### src/rtl/mux_rr_sched.sv
// Round-robin scheduler: four valid-qualified lanes share one DATA_W output channel, with a per-owner burst limit.
// Latency: grant is combinational in the consuming cycle; dataOut/validOut/laneOut are registered one cycle later.
// Backpressure: none downstream; a lane holds validIn high until it sees its grant. Stats macro: MUX_SCHED_STATS_EN (adds txCount).
module mux_rr_sched #(
    parameter int DATA_W = 8,
    parameter int BURST  = 4
) (
    input  logic              clk,
    input  logic              reset,
    input  logic [DATA_W-1:0] dataIn0,
    input  logic [DATA_W-1:0] dataIn1,
    input  logic [DATA_W-1:0] dataIn2,
    input  logic [DATA_W-1:0] dataIn3,
    input  logic              validIn0,
    input  logic              validIn1,
    input  logic              validIn2,
    input  logic              validIn3,
    output logic              grant0,
    output logic              grant1,
    output logic              grant2,
    output logic              grant3,
    output logic [DATA_W-1:0] dataOut,
    output logic              validOut,
    output logic [1:0]        laneOut
`ifdef MUX_SCHED_STATS_EN
    ,
    output logic [15:0]       txCount
`endif
);

    typedef enum logic {IDLE, OWN} state_t;

    state_t            stateQ;
    logic [1:0]        ownerQ;
    logic [3:0]        cntQ;
    logic [1:0]        ptrQ;

    logic [3:0]        reqVec;
    logic [3:0]        othersVec;
    logic [2:0]        pickPtr;
    logic [2:0]        pickNext;
    logic              grantVld;
    logic [1:0]        grantIdx;
    logic [3:0]        cntNext;
    logic              goIdle;
    logic [3:0]        grantVec;
    logic [DATA_W-1:0] selData;

    // Returns {found, lane}: first requesting lane in the order start, start+1, ... mod 4.
    function automatic logic [2:0] rrPick(input logic [3:0] req, input logic [1:0] start);
        logic [2:0] res;
        logic [1:0] lane;
        res = 3'b000;
        // Walk backwards so the earliest position in the search order is written last and wins.
        for (int k = 3; k >= 0; k--) begin
            lane = start + 2'(k);
            if (req[lane]) begin
                res = {1'b1, lane};
            end
        end
        return res;
    endfunction

    assign reqVec    = {validIn3, validIn2, validIn1, validIn0};
    assign othersVec = reqVec & ~(4'b0001 << ownerQ);
    assign pickPtr   = rrPick(reqVec, ptrQ);
    assign pickNext  = rrPick(othersVec, ownerQ + 2'd1);

    // Grant decision for this cycle: burst continuation, hand-over, sole-requester renewal, or release to IDLE.
    always_comb begin
        grantVld = 1'b0;
        grantIdx = ownerQ;
        cntNext  = cntQ;
        goIdle   = 1'b0;
        if (reset) begin
            case (stateQ)
                IDLE: begin
                    if (pickPtr[2]) begin
                        grantVld = 1'b1;
                        grantIdx = pickPtr[1:0];
                        cntNext  = 4'd1;
                    end
                end
                OWN: begin
                    if (reqVec[ownerQ] && (cntQ < 4'(BURST))) begin
                        grantVld = 1'b1;
                        grantIdx = ownerQ;
                        cntNext  = cntQ + 4'd1;
                    end else if (pickNext[2]) begin
                        grantVld = 1'b1;
                        grantIdx = pickNext[1:0];
                        cntNext  = 4'd1;
                    end else if (reqVec[ownerQ]) begin
                        // Uncontended owner keeps the channel; the burst window restarts.
                        grantVld = 1'b1;
                        grantIdx = ownerQ;
                        cntNext  = 4'd1;
                    end else begin
                        goIdle = 1'b1;
                    end
                end
                default: begin
                    goIdle = 1'b1;
                end
            endcase
        end
    end

    assign grantVec = grantVld ? (4'b0001 << grantIdx) : 4'b0000;
    assign grant0   = grantVec[0];
    assign grant1   = grantVec[1];
    assign grant2   = grantVec[2];
    assign grant3   = grantVec[3];

    // Data mux for the granted lane.
    always_comb begin
        case (grantIdx)
            2'd0:    selData = dataIn0;
            2'd1:    selData = dataIn1;
            2'd2:    selData = dataIn2;
            default: selData = dataIn3;
        endcase
    end

    // Scheduler state and registered output stage.
    always_ff @(posedge clk) begin
        if (!reset) begin
            stateQ   <= IDLE;
            ownerQ   <= 2'd0;
            cntQ     <= 4'd0;
            ptrQ     <= 2'd0;
            dataOut  <= '0;
            validOut <= 1'b0;
            laneOut  <= 2'd0;
        end else begin
            validOut <= grantVld;
            if (grantVld) begin
                dataOut <= selData;
                laneOut <= grantIdx;
                stateQ  <= OWN;
                ownerQ  <= grantIdx;
                cntQ    <= cntNext;
            end else if (goIdle) begin
                // Next search after an idle gap starts just past the last owner.
                stateQ <= IDLE;
                ptrQ   <= ownerQ + 2'd1;
                cntQ   <= 4'd0;
            end
        end
    end

`ifdef MUX_SCHED_STATS_EN
    // Saturating count of cycles that delivered a word on the output.
    always_ff @(posedge clk) begin
        if (!reset) begin
            txCount <= 16'd0;
        end else if (validOut && (txCount != 16'hFFFF)) begin
            txCount <= txCount + 16'd1;
        end
    end
`endif

endmodule

### config.mk
export PLATFORM = ihp-sg13g2
export DESIGN_NAME = mux_rr_sched
export DESIGN_NICKNAME = d
export VERILOG_FILES = /design/src/rtl/mux_rr_sched.sv
export SDC_FILE = /design/constraint.sdc
export NUM_CORES = 1
export LEC_CHECK = 0
export BUFFER_PORTS_ARGS = -buffer_cell sg13g2_buf_2
export CORE_AREA = 18 18 107 88
export DETAILED_ROUTE_END_ITERATION = 8
export DIE_AREA = 0 0 125 106
export GPL_ROUTABILITY_DRIVEN = 0
export GPL_TIMING_DRIVEN = 1
export PLACE_DENSITY = 0.76
export SYNTH_ARGS = -nofsm -noshare
export SYNTH_HDL_FRONTEND = slang
export SYNTH_SLANG_ARGS = --single-unit
### constraint.sdc
create_clock -name clk -period 2.1 [get_ports clk]
set_input_delay 0.525 -clock clk [delete_from_list [all_inputs] [get_ports clk]]
set_output_delay 0.525 -clock clk [all_outputs]
set_load 0.02 [all_outputs]
-- Word level (Yosys, flattened, before mapping)
Index checks and enable logic that the tools add are counted.
- reduce and logical (&&, ||, !) cells: 5
- multiplexer cells: 53
- bitwise gates (word level): 4
- order comparisons: 10
- divide/modulo/power cells: 0
- equality and inequality tests: 4
- shifts and indexed selects: 2
- $add $sub $neg: 8
- multipliers: 0
- operators with widths (operator ; number):
    two-way mux 4 bit ; 7
    < comparator 2 x 3 -> 1 bit (second input constant) ; 9
    two-way mux 3 bit ; 8
    case mux 8 bit (3 select lines) ; 1
    two-way mux 1 bit ; 21
    binary-select mux 1 bit (select 2 bit) ; 9
    adder 2 bit (second input constant) ; 4
    two-way mux 2 bit ; 4
    case mux 4 bit (2 select lines) ; 1
    << shifter 1 x 2 -> 4 bit (first input constant) ; 2
    adder 2 x 1 -> 2 bit (second input constant) ; 3
    != test 5 x 3 -> 1 bit (second input constant) ; 1
    adder 4 x 1 -> 4 bit (second input constant) ; 1
    bitwise AND 4 bit ; 1
    < comparator 4 x 3 -> 1 bit (second input constant) ; 1
    inverter 4 bit ; 1
    case mux 2 bit (2 select lines) ; 1
    != test 3 bit (second input constant) ; 1
    AND reduction 3 bit ; 1
    equality test 2 x 1 -> 1 bit (second input constant) ; 1
    equality test 2 bit (second input constant) ; 1
    logical NOT 2 bit ; 1
    inverter 1 bit ; 2
    case mux 1 bit (2 select lines) ; 1
    other kinds (3) ; 3
- memory bits (read-only): 0
- RAM bits: 0
- bits of input ports: 38
- register bits: 18
- memories kept: 0
- word-level logic and storage cells: 92
- bits in latches: 0
- output and inout port bits: 15

-- Depth between registers and ports, before layout
Gate-level depths: netlist (run 1).
- depth after elaboration: 15
- depth in mapped cells: 10
- mapped depth without buffers: 7

-- Worst setup path after synthesis (run 1)
Ideal clock, no wire load.
- kind: input-to-output
- start: input port validIn2
- end: output port grant3
- path slack: -55 ps
- required time: 1575 ps
- stages: 7
- buffers on the path: 1
- arrival time: 1630 ps
- cells stage by stage: buf_4 > mux2_1 > a22oi_1 > a21o_1 > a22oi_1 > nor4_1 > nor2b_1
- longest elaborated chain between the ends: 13
- elaborated cells on any way between the ends: 41
- classes of those cells: 1 x shift; 38 x mux; 1 x bitwise; 1 x reduce/logical
- RTL lines (what ; line ; RTL):
    from (decl) ; 16 ; input logic validIn2,
    bitwise AND 4 bit ; 65 ; assign othersVec = reqVec & ~(4'b0001 << ownerQ);
    binary-select mux 1 bit (select 2 bit) ; 57 ; if (req[lane]) begin
    two-way mux 1 bit (implied by the code) ; 57 ;
    two-way mux 3 bit (4 in series) ; 57 ;
    two-way mux 2 bit ; 89 ; end else if (pickNext[2]) begin
    two-way mux 2 bit ; 85 ; if (reqVec[ownerQ] && (cntQ < 4'(BURST))) begin
    case mux 2 bit (2 select lines) ; 76 ; case (stateQ)
    two-way mux 2 bit ; 75 ; if (reset) begin
    << shifter 1 x 2 -> 4 bit ; 109 ; assign grantVec = grantVld ? (4'b0001 << grantIdx) : 4'b0000;
    two-way mux 4 bit (*) ; 109 ;
    to (decl) ; 21 ; output logic grant3,
Every way passes the cells marked *; elsewhere a longest branch is shown, timed or not. The select of a mux whose other input is x is not followed.

-- Worst setup path after layout (run 1)
Same ends and word-level chain as after synthesis.

==> run_results.csv, run 1 <==
group,metric,value,unit
cells_and_area,drive_gt1_share,24.3,%
cells_and_area,regArea,835,um2
cts,cts_buffers,5,
worst_hold_path,hold_depth,2,
cells_and_area,area_growth,40.6,%
drt,ant_nets,0,
cells_and_area,fill_cells,334,
floorplanning,start_util,45.6,%
timing,final_max_slew_viol_count,0,
timing,finalSetupViolations,2,
timing,setup_ws,-0.0285,ns
worst_hold_path,hold_class,"flip-flop to flip-flop",
drt,viasPerCell,5.67,
setup_path,reg2reg_from,"ownerQ[1]",
placed_design,place_ws,-0.0268,ns
global_route,grt_pass1_vias,1852,
drt,wirelength,6.88,mm
yosys,synth_seq_cells,17,
floorplanning,rows,18,
floorplanning,ios,53,
power,ir_worst_vdd,0.00296,V
cts,hold_buffers,0,
status,violations,"setup timing",
cts,cts.clk_slew.worst_paths,0.04,ns
cells_and_area,multi_input_area,1620,um2
cts,cts-htree-levels,2,
worst_hold_path,hp-start,"dataOut[1]",
floorplanning,core,6010,um2
timing,drv_fanout,0,
yosys,synth-main-ff-cell,"dfrbpq_1",
job,cap_violations,0,
global_route,grt_pass1_wl,11.0,mm
yosys,ys_seq_area_share,30.4,%
cells_and_area,diodes,0,
cts,cts.path.max_buffers,2,
timing,final-hold-violation-count,0,
yosys,syn_area,2740,um2
global_route,grt_usage,7.25,%
drt,vias,1797,
cts,clk_latency,0.19,ns
timing,min_period_over_period,101,%
yosys,synth.avg_cell_area,13.3,um2
setup_path,worstRegToRegCells,10,
timing,setup_tns,-0.0301,ns
setup_path,critical_path_arrival,1.60,ns
cts,cts.sinks,17,
drt,drtIter0Drc,132,
setup_path,r2r_end,"dataOut[0]",
drt,drc,0,
floorplanning,die_h,106,um
cts,cts_tree,"built",
power,p_leak,158,nW
setup_path,endpoint_kind,"output pin",
power,power_density,254,nW/um2
placed_design,io_buffers,52,
placed_design,hpwl,5.37,mm
cells_and_area,nets,354,
cts,clock_tree.root_cell,"buf_4",
placed_design,place_area,3420,um2
setup_path,crit_type,"input pin to output pin",
setup_path,startpoint_type,"input pin",
global_route,antenna_found_initial,0,
timing,max_freq,0.470,GHz
timing,worst_pin_slew,0.208,ns
timing,finalClockSkew,0.00659,ns
timing,rsz0062_at_grt,"true",
global_route,grt_max_degree,9,
worst_hold_path,hold_end,"dataOut[1]",
drt,first_pass_iters,4,
floorplanning,dieArea,13300,um2
status,status,"finished with violations",
cells_and_area,final_cell_area,3850,um2
yosys,yosys_warnings,1,
floorplanning,n_tap_cell,0,
setup_path,worstPathRequired,1.57,ns
setup_path,reg2reg_slack,0.25,ns
timing,period_needed,2.13,ns
floorplanning,die_x,125,um
yosys,yosysUniqueCellTypes,31,
timing,maxSlewHeadroom,91.7,%
yosys,synthesis.instances,206,
global_route,overflow,0,
drt,wl_per_cell,21.7,um
setup_path,worstPathMaxFanout,4,
kinds of logic (layout without fill, tap and decap cells):
group	after synthesis	after routing	synth area share [%]
AO/OA/AOI/OAI	64	64	25.9
XOR/XNOR	1	1	0.530
buffers and inverters	32	127	11.3
flip-flops	17	17	30.4
multiplexers	4	4	2.65
other	1	17	0.265
AND/OR/NAND/NOR	87	87	28.9
flip-flops by register name (all words and copies together) (netlist names):
name      flops
dataOut       8
cntQ          3
ownerQ        2
ptrQ          2
stateQ        1
validOut      1
worst max path at each step:
stage              from         end
5_1_grt        validIn2      grant3
3_5_place_dp   validIn3  dataOut[0]
6_report       validIn2      grant3
4_1_cts        validIn2      grant3
3_3_place_gp   validIn0      grant3
2_1_floorplan  validIn2      grant0
cell usage after synthesis, types with 2 or more instances:
| cell type | n | area share, % |
|---|---|---|
| a21o_1 | 15 | 7.0 |
| a21oi_1 | 11 | 3.6 |
| a21oi_2 | 5 | 2.7 |
| a221oi_1 | 7 | 3.7 |
| a22oi_1 | 5 | 2.0 |
| and2_1 | 4 | 1.3 |
| and3_1 | 9 | 4.2 |
| buf_1 | 5 | 1.3 |
| buf_2 | 4 | 1.3 |
| buf_4 | 4 | 2.1 |
| buf_8 | 2 | 1.7 |
| dfrbpq_1 | 17 | 30 |
| inv_1 | 16 | 3.2 |
| mux2_1 | 4 | 2.7 |
| nand2_1 | 7 | 1.9 |
| nand2b_1 | 5 | 1.7 |
| nand3_1 | 12 | 4.0 |
| nand4_1 | 2 | 0.80 |
| nor2_1 | 25 | 6.6 |
| nor2b_1 | 8 | 2.7 |
| nor3_1 | 6 | 2.0 |
| nor4_1 | 3 | 1.2 |
| o21ai_1 | 21 | 7.0 |
| or3_1 | 2 | 0.93 |
routing by layer:
layer	vias up	global-route usage, %	wire length [um]
Metal1	937	-	-
Metal2	805	18.1	3530
Metal3	53	11.8	3070
Metal4	2	0	253
Metal5	-	0	27
cell type report:
type	count	area share, %
multi-input cells	156	42.1
repair buffers	103	28.4
flip-flops and latches	17	21.7
tie cells	17	3.21
inverters	16	2.26
clock buffers	5	1.89
clock inverters	3	0.424
report_power, final:
part,total [mW],switching [mW],internal [mW]
registers,0.499,0.0168,0.482
logic,0.301,0.153,0.148
clock network,0.177,0.0849,0.0918
total,0.977,0.255,0.722
stage by stage:
stage | instances | power [mW] | hold slack, ns | utilization (%)
2_1_floorplan | 222 | 0.671 | 0.293 | -
3_3_place_gp | 296 | 0.764 | 0.300 | 56.9
3_5_place_dp | 296 | 0.768 | 0.304 | 56.9
4_1_cts | 311 | 0.963 | 0.315 | 61.6
5_1_grt | 317 | 1.03 | 0.340 | 64.0
6_report | 317 | 0.977 | 0.310 | 64.0
cell usage in the layout (no fill, tap or decap), drive strengths merged, types with 2 or more instances in the layout:
| master | Yosys | layout |
|---|---|---|
| a21o | 15 | 15 |
| a21oi | 16 | 16 |
| a221oi | 7 | 7 |
| a22oi | 5 | 5 |
| and2 | 4 | 4 |
| and3 | 9 | 9 |
| buf | 16 | 108 |
| dfrbpq | 17 | 17 |
| inv | 16 | 19 |
| mux2 | 4 | 4 |
| nand2 | 8 | 8 |
| nand2b | 5 | 5 |
| nand3 | 12 | 12 |
| nand4 | 2 | 2 |
| nor2 | 25 | 25 |
| nor2b | 8 | 8 |
| nor3 | 6 | 6 |
| nor4 | 3 | 3 |
| o21ai | 21 | 21 |
| or3 | 2 | 2 |
| tiehi | 1 | 17 |
critical path, cell delays in order:
cell     delay [ns]
buf_16         0.06
mux2_1         0.12
a22oi_1        0.18
a21o_1         0.17
a22oi_1        0.11
nor4_2         0.17
nor2b_2        0.18
buf_8          0.09
timing repair:
action / 4_1_cts / 5_1_grt
pin swaps: 5 / 13
setup buffers: 7 / 6
endpoints found under the setup margin: 4 / 4
resized for setup: 11 / 10
No activity file was read; power rests on OpenSTA's default activity.
==> inputs of run 2 (changes only) <==
CORE_AREA = 24 24 101 104   (was 18 18 107 88)
DIE_AREA = 0 0 125 128   (was 0 0 125 106)
SETUP_SLACK_MARGIN = 0.05   (was default)
==> run 2 against run 1 <==
The flow still finishes with violations (setup timing). Global-route usage fell by 1.1 points. Cell count rose by 0.63%. Register-to-register slack got worse by 0.02 ns. Sequential power about the same. Via count down 2.5%. Sequential cell count unchanged. Maximum frequency decreased by 2.6%. Count of clock-buffer cells in the layout unchanged. Clock skew is essentially flat. First-iteration DRC count decreased by 12%. Non-clock buffer count up 2. Power grew 0.58%. Critical endpoint unchanged. Largest cell class unchanged.
==> run_results.csv, run 2 (synthesis results as in run 1) <==
group,metric,value,unit
cells_and_area,area_growth,41.2,%
global_route,grt_pass1_wl,11.0,mm
timing,maxSlewHeadroom,90.2,%
cts,cts.path.max_buffers,2,
floorplanning,rows,20,
placed_design,io_buffers,52,
setup_path,crit_type,"input pin to output pin",
timing,finalSetupViolations,4,
timing,finalClockSkew,0.00615,ns
timing,final_max_slew_viol_count,0,
worst_hold_path,hold_class,"flip-flop to flip-flop",
global_route,grt_usage,6.19,%
setup_path,worstPathMaxFanout,3,
global_route,grt_max_degree,9,
timing,worst_pin_slew,0.246,ns
drt,first_pass_iters,4,
global_route,grt_pass1_vias,1827,
cells_and_area,final_core_util,66.6,%
cells_and_area,final_common_cell,"buf_2",
setup_path,path_buf_inv,3,
cells_and_area,diodes,0,
cts,cts_buffers,5,
power,total_power,0.982,mW
power,p_leak,145,nW
status,status,"finished with violations",
drt,vias,1752,
timing,setup_tns,-0.311,ns
drt,wl_per_cell,22.0,um
timing,final-hold-violation-count,0,
timing,max_freq,0.458,GHz
cts,cts.sinks,17,
cells_and_area,largest_reg_flops,8,
floorplanning,ios,53,
cells_and_area,top_register,"dataOut",
global_route,overflow,0,
cts,cts.clk_slew.worst_paths,0.04,ns
drt,ant_nets,0,
setup_path,cpMostUsedCell,"a22oi_1",
global_route,antenna_found_initial,0,
setup_path,max_stage_delay,0.17,ns
power,power_density,254,nW/um2
floorplanning,die_x,125,um
cells_and_area,top_regs,"dataOut (8), cntQ (3)",
placed_design,hpwl,5.44,mm
setup_path,path_cells,"buf_16 > mux2_1 > a22oi_1 > a21o_1 > a22oi_1 > buf_1 > nor4_2 > nor2b_1 > buf_2",
cells_and_area,nets,356,
drt,drc,0,
cells_and_area,drive_gt1_share,26.3,%
setup_path,path_delay_family,"compound AO/OA/AOI/OAI gates",
timing,rsz0062_at_grt,"true",
cts,clock_tree.root_cell,"buf_4",
timing,drv_fanout,0,
drt,wirelength,7.01,mm
floorplanning,dieArea,16000,um2
floorplanning,start_util,47.2,%
timing,setup_ws,-0.0843,ns
setup_path,cp_slowest_cell,"a22oi_1",
placed_design,place_area,3410,um2
status,violations,"setup timing",
floorplanning,die_h,128,um
cts,clk_latency,0.19,ns
power,ir_worst_vdd,0.00376,V
cts,cts-htree-levels,2,
cts,cts_tree,"built",
cells_and_area,final_cell_area,3870,um2
drt,drtIter0Drc,116,
placed_design,place_ws,-0.0594,ns
cells_and_area,layout_common_cells,"buf_2, buf_1, nor2_1, o21ai_1, inv_1",
drt,viasPerCell,5.49,
floorplanning,n_tap_cell,0,
setup_path,endpoint_kind,"output pin",
setup_path,startpoint_type,"input pin",
setup_path,worstPathRequired,1.57,ns
timing,min_period_over_period,104,%
setup_path,critical_path_arrival,1.66,ns
timing,period_needed,2.18,ns
floorplanning,core,5810,um2
job,cap_violations,0,
[run 2: per-stage QoR]
stage | std cells | hold WS [ns]
5_1_grt | 319 | 0.342
3_3_place_gp | 297 | 0.301
2_1_floorplan | 222 | 0.293
4_1_cts | 324 | 0.319
6_report | 319 | 0.317
3_5_place_dp | 297 | 0.304
[run 2: final timing paths]
check,from,end,slack (ns),depth (start not counted)
worst max-delay path,validIn2,grant3,-0.08,9
worst min register to register,dataOut[7],dataOut[7],0.32,2
worst min-delay path,dataOut[7],dataOut[7],0.32,2
worst max register to register,ownerQ[1],dataOut[5],0.23,11
[run 2: worst reg2reg max path, stage by stage (launching register included)]
cell and delay [ns]:
dfrbpq_2 0.24, mux2_1 0.20, a22oi_1 0.17, buf_1 0.13
and4_1 0.17, nand4_1 0.15, buf_1 0.18, buf_2 0.14
buf_2 0.12, a21o_1 0.11, a21o_1 0.12, nand3_1 0.04
[run 2: layout make-up]
type / count / area [um2]
clock buffers: 5 / 72.6
flip-flops and latches: 17 / 835
tie cells: 17 / 123
multi-input cells: 156 / 1650
clock inverters: 3 / 16.3
inverters: 16 / 87.1
repair buffers: 105 / 1090
fillers: 316 / 1940
[run 2: layer usage]
| layer | GRT usage [%] | vias to the layer above | part of all wire, % | wire length, um |
|---|---|---|---|---|
| Metal5 | 0 | - | 0 | 0 |
| Metal4 | 0.0894 | 0 | 2.8 | 195 |
| Metal3 | 10.1 | 38 | 46 | 3220 |
| Metal2 | 15.2 | 766 | 51 | 3600 |
| Metal1 | - | 948 | - | - |
[run 2: report_power, final]
| part | switching (mW) | total, mW | internal (mW) |
|---|---|---|---|
| logic | 0.155 | 0.311 | 0.156 |
| registers | 0.0156 | 0.498 | 0.482 |
| clock network | 0.0817 | 0.174 | 0.0917 |
| total | 0.253 | 0.982 | 0.729 |
[run 2: repair_timing]
action                     4_1_cts  5_1_grt
hold endpoints to repair         0        0
gates resized for setup         16       12
hold buffers                     0        0
setup endpoints to repair        4       11
pin swaps                        9       11
setup buffers                   19        3
cloned                           0        0
==> inputs of run 3 (changes only) <==
CORE_AREA = 24 24 97 100   (was 24 24 101 104)
DIE_AREA = 0 0 121 124   (was 0 0 125 128)
PLACE_DENSITY = 0.85   (was 0.76)
clock period = 2.4 ns   (was 2.1 ns; I/O delays follow)
==> run 3 against run 2 <==
The flow now finishes without violations. Worst hold slack better by 0.0040 ns. Via count grew 0.68%. First-iteration DRC count up 52%. Clock skew down 0.00065 ns. Global-route usage grew 0.068 points. Power shrank 16%. Final area down 8.6%. Critical path depth unchanged. Count of clock-buffer cells in the layout unchanged. Sequential power decreased by 12%. Critical path type unchanged. Largest cell class unchanged.
==> run_results.csv, run 3 (synthesis results as in run 1) <==
group,metric,value,unit
global_route,grt_pass1_vias,1658,
job,cap_violations,0,
timing,max_freq,0.428,GHz
timing,min_period_over_period,97.3,%
timing,hold_ws,0.321,ns
cells_and_area,top_regs,"dataOut (8), cntQ (3)",
cells_and_area,final_core_util,67.5,%
cells_and_area,diodes,0,
setup_path,startpoint_type,"input pin",
timing,rsz0062_at_grt,"true",
status,status,"completed",
floorplanning,dieArea,15000,um2
drt,first_pass_iters,4,
floorplanning,die_x,121,um
power,power_density,234,nW/um2
drt,wirelength,6.86,mm
cts,cts_buffers,5,
cells_and_area,layoutNonFillerInstCount,300,
global_route,grtUsagemetal2,17.7,%
power,p_int,0.612,mW
setup_path,crit_type,"input pin to output pin",
timing,finalClockSkew,0.00550,ns
global_route,overflow,0,
cts,clk_latency,0.19,ns
cells_and_area,drive_gt1_share,22.3,%
floorplanning,core,5240,um2
power,netSwitchingFraction,25.9,%
global_route,grt_pass1_wl,10.6,mm
setup_path,reg2reg_slack,0.37,ns
cells_and_area,fill_cells,304,
timing,drv_fanout,0,
placed_design,hpwl,5.58,mm
drt,viasPerCell,5.88,
timing,maxSlewHeadroom,91.3,%
floorplanning,n_tap_cell,0,
power,seq_power_share,52.8,%
cts,cts_tree,"built",
cells_and_area,area_growth,29.1,%
floorplanning,ios,53,
timing,final_max_slew_viol_count,0,
drt,ant_nets,0,
timing,period_needed,2.33,ns
drt,drc,0,
cts,cts.clk_slew.worst_paths,0.04,ns
cts,cts.sinks,17,
setup_path,cp_slowest_cell,"nand4_1",
timing,final-hold-violation-count,0,
global_route,grt_max_degree,9,
cells_and_area,final_common_cell,"buf_2",
setup_path,endpoint_kind,"output pin",
global_route,grtUsagemetal3,8.21,%
global_route,use_metal4,0.0916,%
power,ir_worst_vdd,0.00297,V
drt,drtIter0Drc,176,
cells_and_area,nets,337,
cts,cts.path.max_buffers,2,
cells_and_area,multi_input_area,1600,um2
drt,vias,1764,
setup_path,path_delay_family,"compound AO/OA/AOI/OAI gates",
setup_path,max_stage_delay,0.20,ns
cts,clock_tree.root_cell,"buf_4",
setup_path,critical_path_arrival,1.73,ns
placed_design,io_buffers,52,
global_route,busiest_layer,"Metal2",
cells_and_area,top_register,"dataOut",
setup_path,path_buf_inv,3,
global_route,antenna_found_initial,0,
floorplanning,rows,19,
drt,wl_per_cell,22.9,um
power,switching_power,0.214,mW
setup_path,worstPathRequired,1.80,ns
setup_path,worstPathMaxFanout,4,
floorplanning,start_util,52.3,%
cts,cts-htree-levels,2,
placed_design,dp_cells,284,
cells_and_area,largest_reg_flops,8,
power,p_leak,121,nW
power,clock_power_share,18.5,%
power,pwr-share-comb,28.8,%
floorplanning,die_h,124,um
worst_hold_path,hold_class,"flip-flop to flip-flop",
cells_and_area,layout_common_cells,"buf_2, buf_1, nor2_1, o21ai_1, inv_1",
global_route,grt_usage,6.26,%
timing,worst_pin_slew,0.219,ns
setup_path,path_cells,"buf_8 > mux2_1 > a22oi_1 > nand4_1 > a22oi_1 > buf_2 > o21ai_1 > nor2b_1 > buf_2",
timing,finalSetupViolations,0,
cells_and_area,regArea,833,um2
## run 3: changes by cell type in the layout (fill, tap and decap cells not counted), moves of 2 or more
cell     previous run  this run
buf_4               8         5
buf_8               6         3
nor2b_2             2         0
nor2b_1             6         8
nor4_2              3         1
nor4_1              0         2
buf_16              3         1
buf_1              43        31
nor2_2              2         0
nor2_1             23        25
## run 3: per-stage QoR
stage	TNS, ns	setup WS, ns	power (mW)	cell area (um2)
floorplan	0	0.0952	0.587	2850
global placement	0	0.0774	0.656	3290
detailed placement	0	0.0355	0.662	3290
CTS	0	0.0647	0.815	3390
global route	-0.0162	-0.00990	0.870	3530
finish	0	0.0653	0.826	3530
## run 3: path summary, 6_finish.rpt
check                  start          to  cells after the start
setup / recovery    validIn0      grant0                      9
hold / removal    dataOut[0]  dataOut[0]                      2
setup reg to reg   ownerQ[0]  dataOut[5]                     12
hold reg to reg   dataOut[0]  dataOut[0]                      2
## run 3: power groups by stage
stage / clock (mW) / sequential (mW) / combinational [mW]
finish: 0.152 / 0.436 / 0.238
global route: 0.169 / 0.439 / 0.262
CTS: 0.155 / 0.436 / 0.224
detailed placement: 0 / 0.440 / 0.222
global placement: 0 / 0.438 / 0.217
floorplan: 0 / 0.451 / 0.135
## run 3: worst reg2reg max path, delay by kind of cell (launching register included)
| family | cells | stage delay, ns |
|---|---|---|
| AOI/OAI and AO/OA | 2 | 0.26 |
| and+or+nand+nor | 5 | 0.68 |
| buffers and inverters | 5 | 0.73 |
| DFF | 1 | 0.24 |
## run 3: cell type report
class / count / area share [%]
Timing Repair Buffer: 86 / 22.7
Multi-Input combinational cell: 156 / 45.2
Inverter: 16 / 2.46
Sequential cell: 17 / 23.6
Tie cell: 17 / 3.49
Clock buffer: 5 / 2.05
Clock inverter: 3 / 0.462
## run 3: routing by layer
layer | part of all wire, % | wire length, um
Metal4 | 5.7 | 393
Metal3 | 38 | 2600
Metal5 | 0 | 0
Metal2 | 56 | 3870
## run 3: timing repair
item | 4_1_cts | 5_1_grt
gates resized for setup | 0 | 10
pin swaps | 1 | 4
hold buffers | 0 | 0
setup endpoints to repair | 2 | 4
setup buffers | 1 | 7
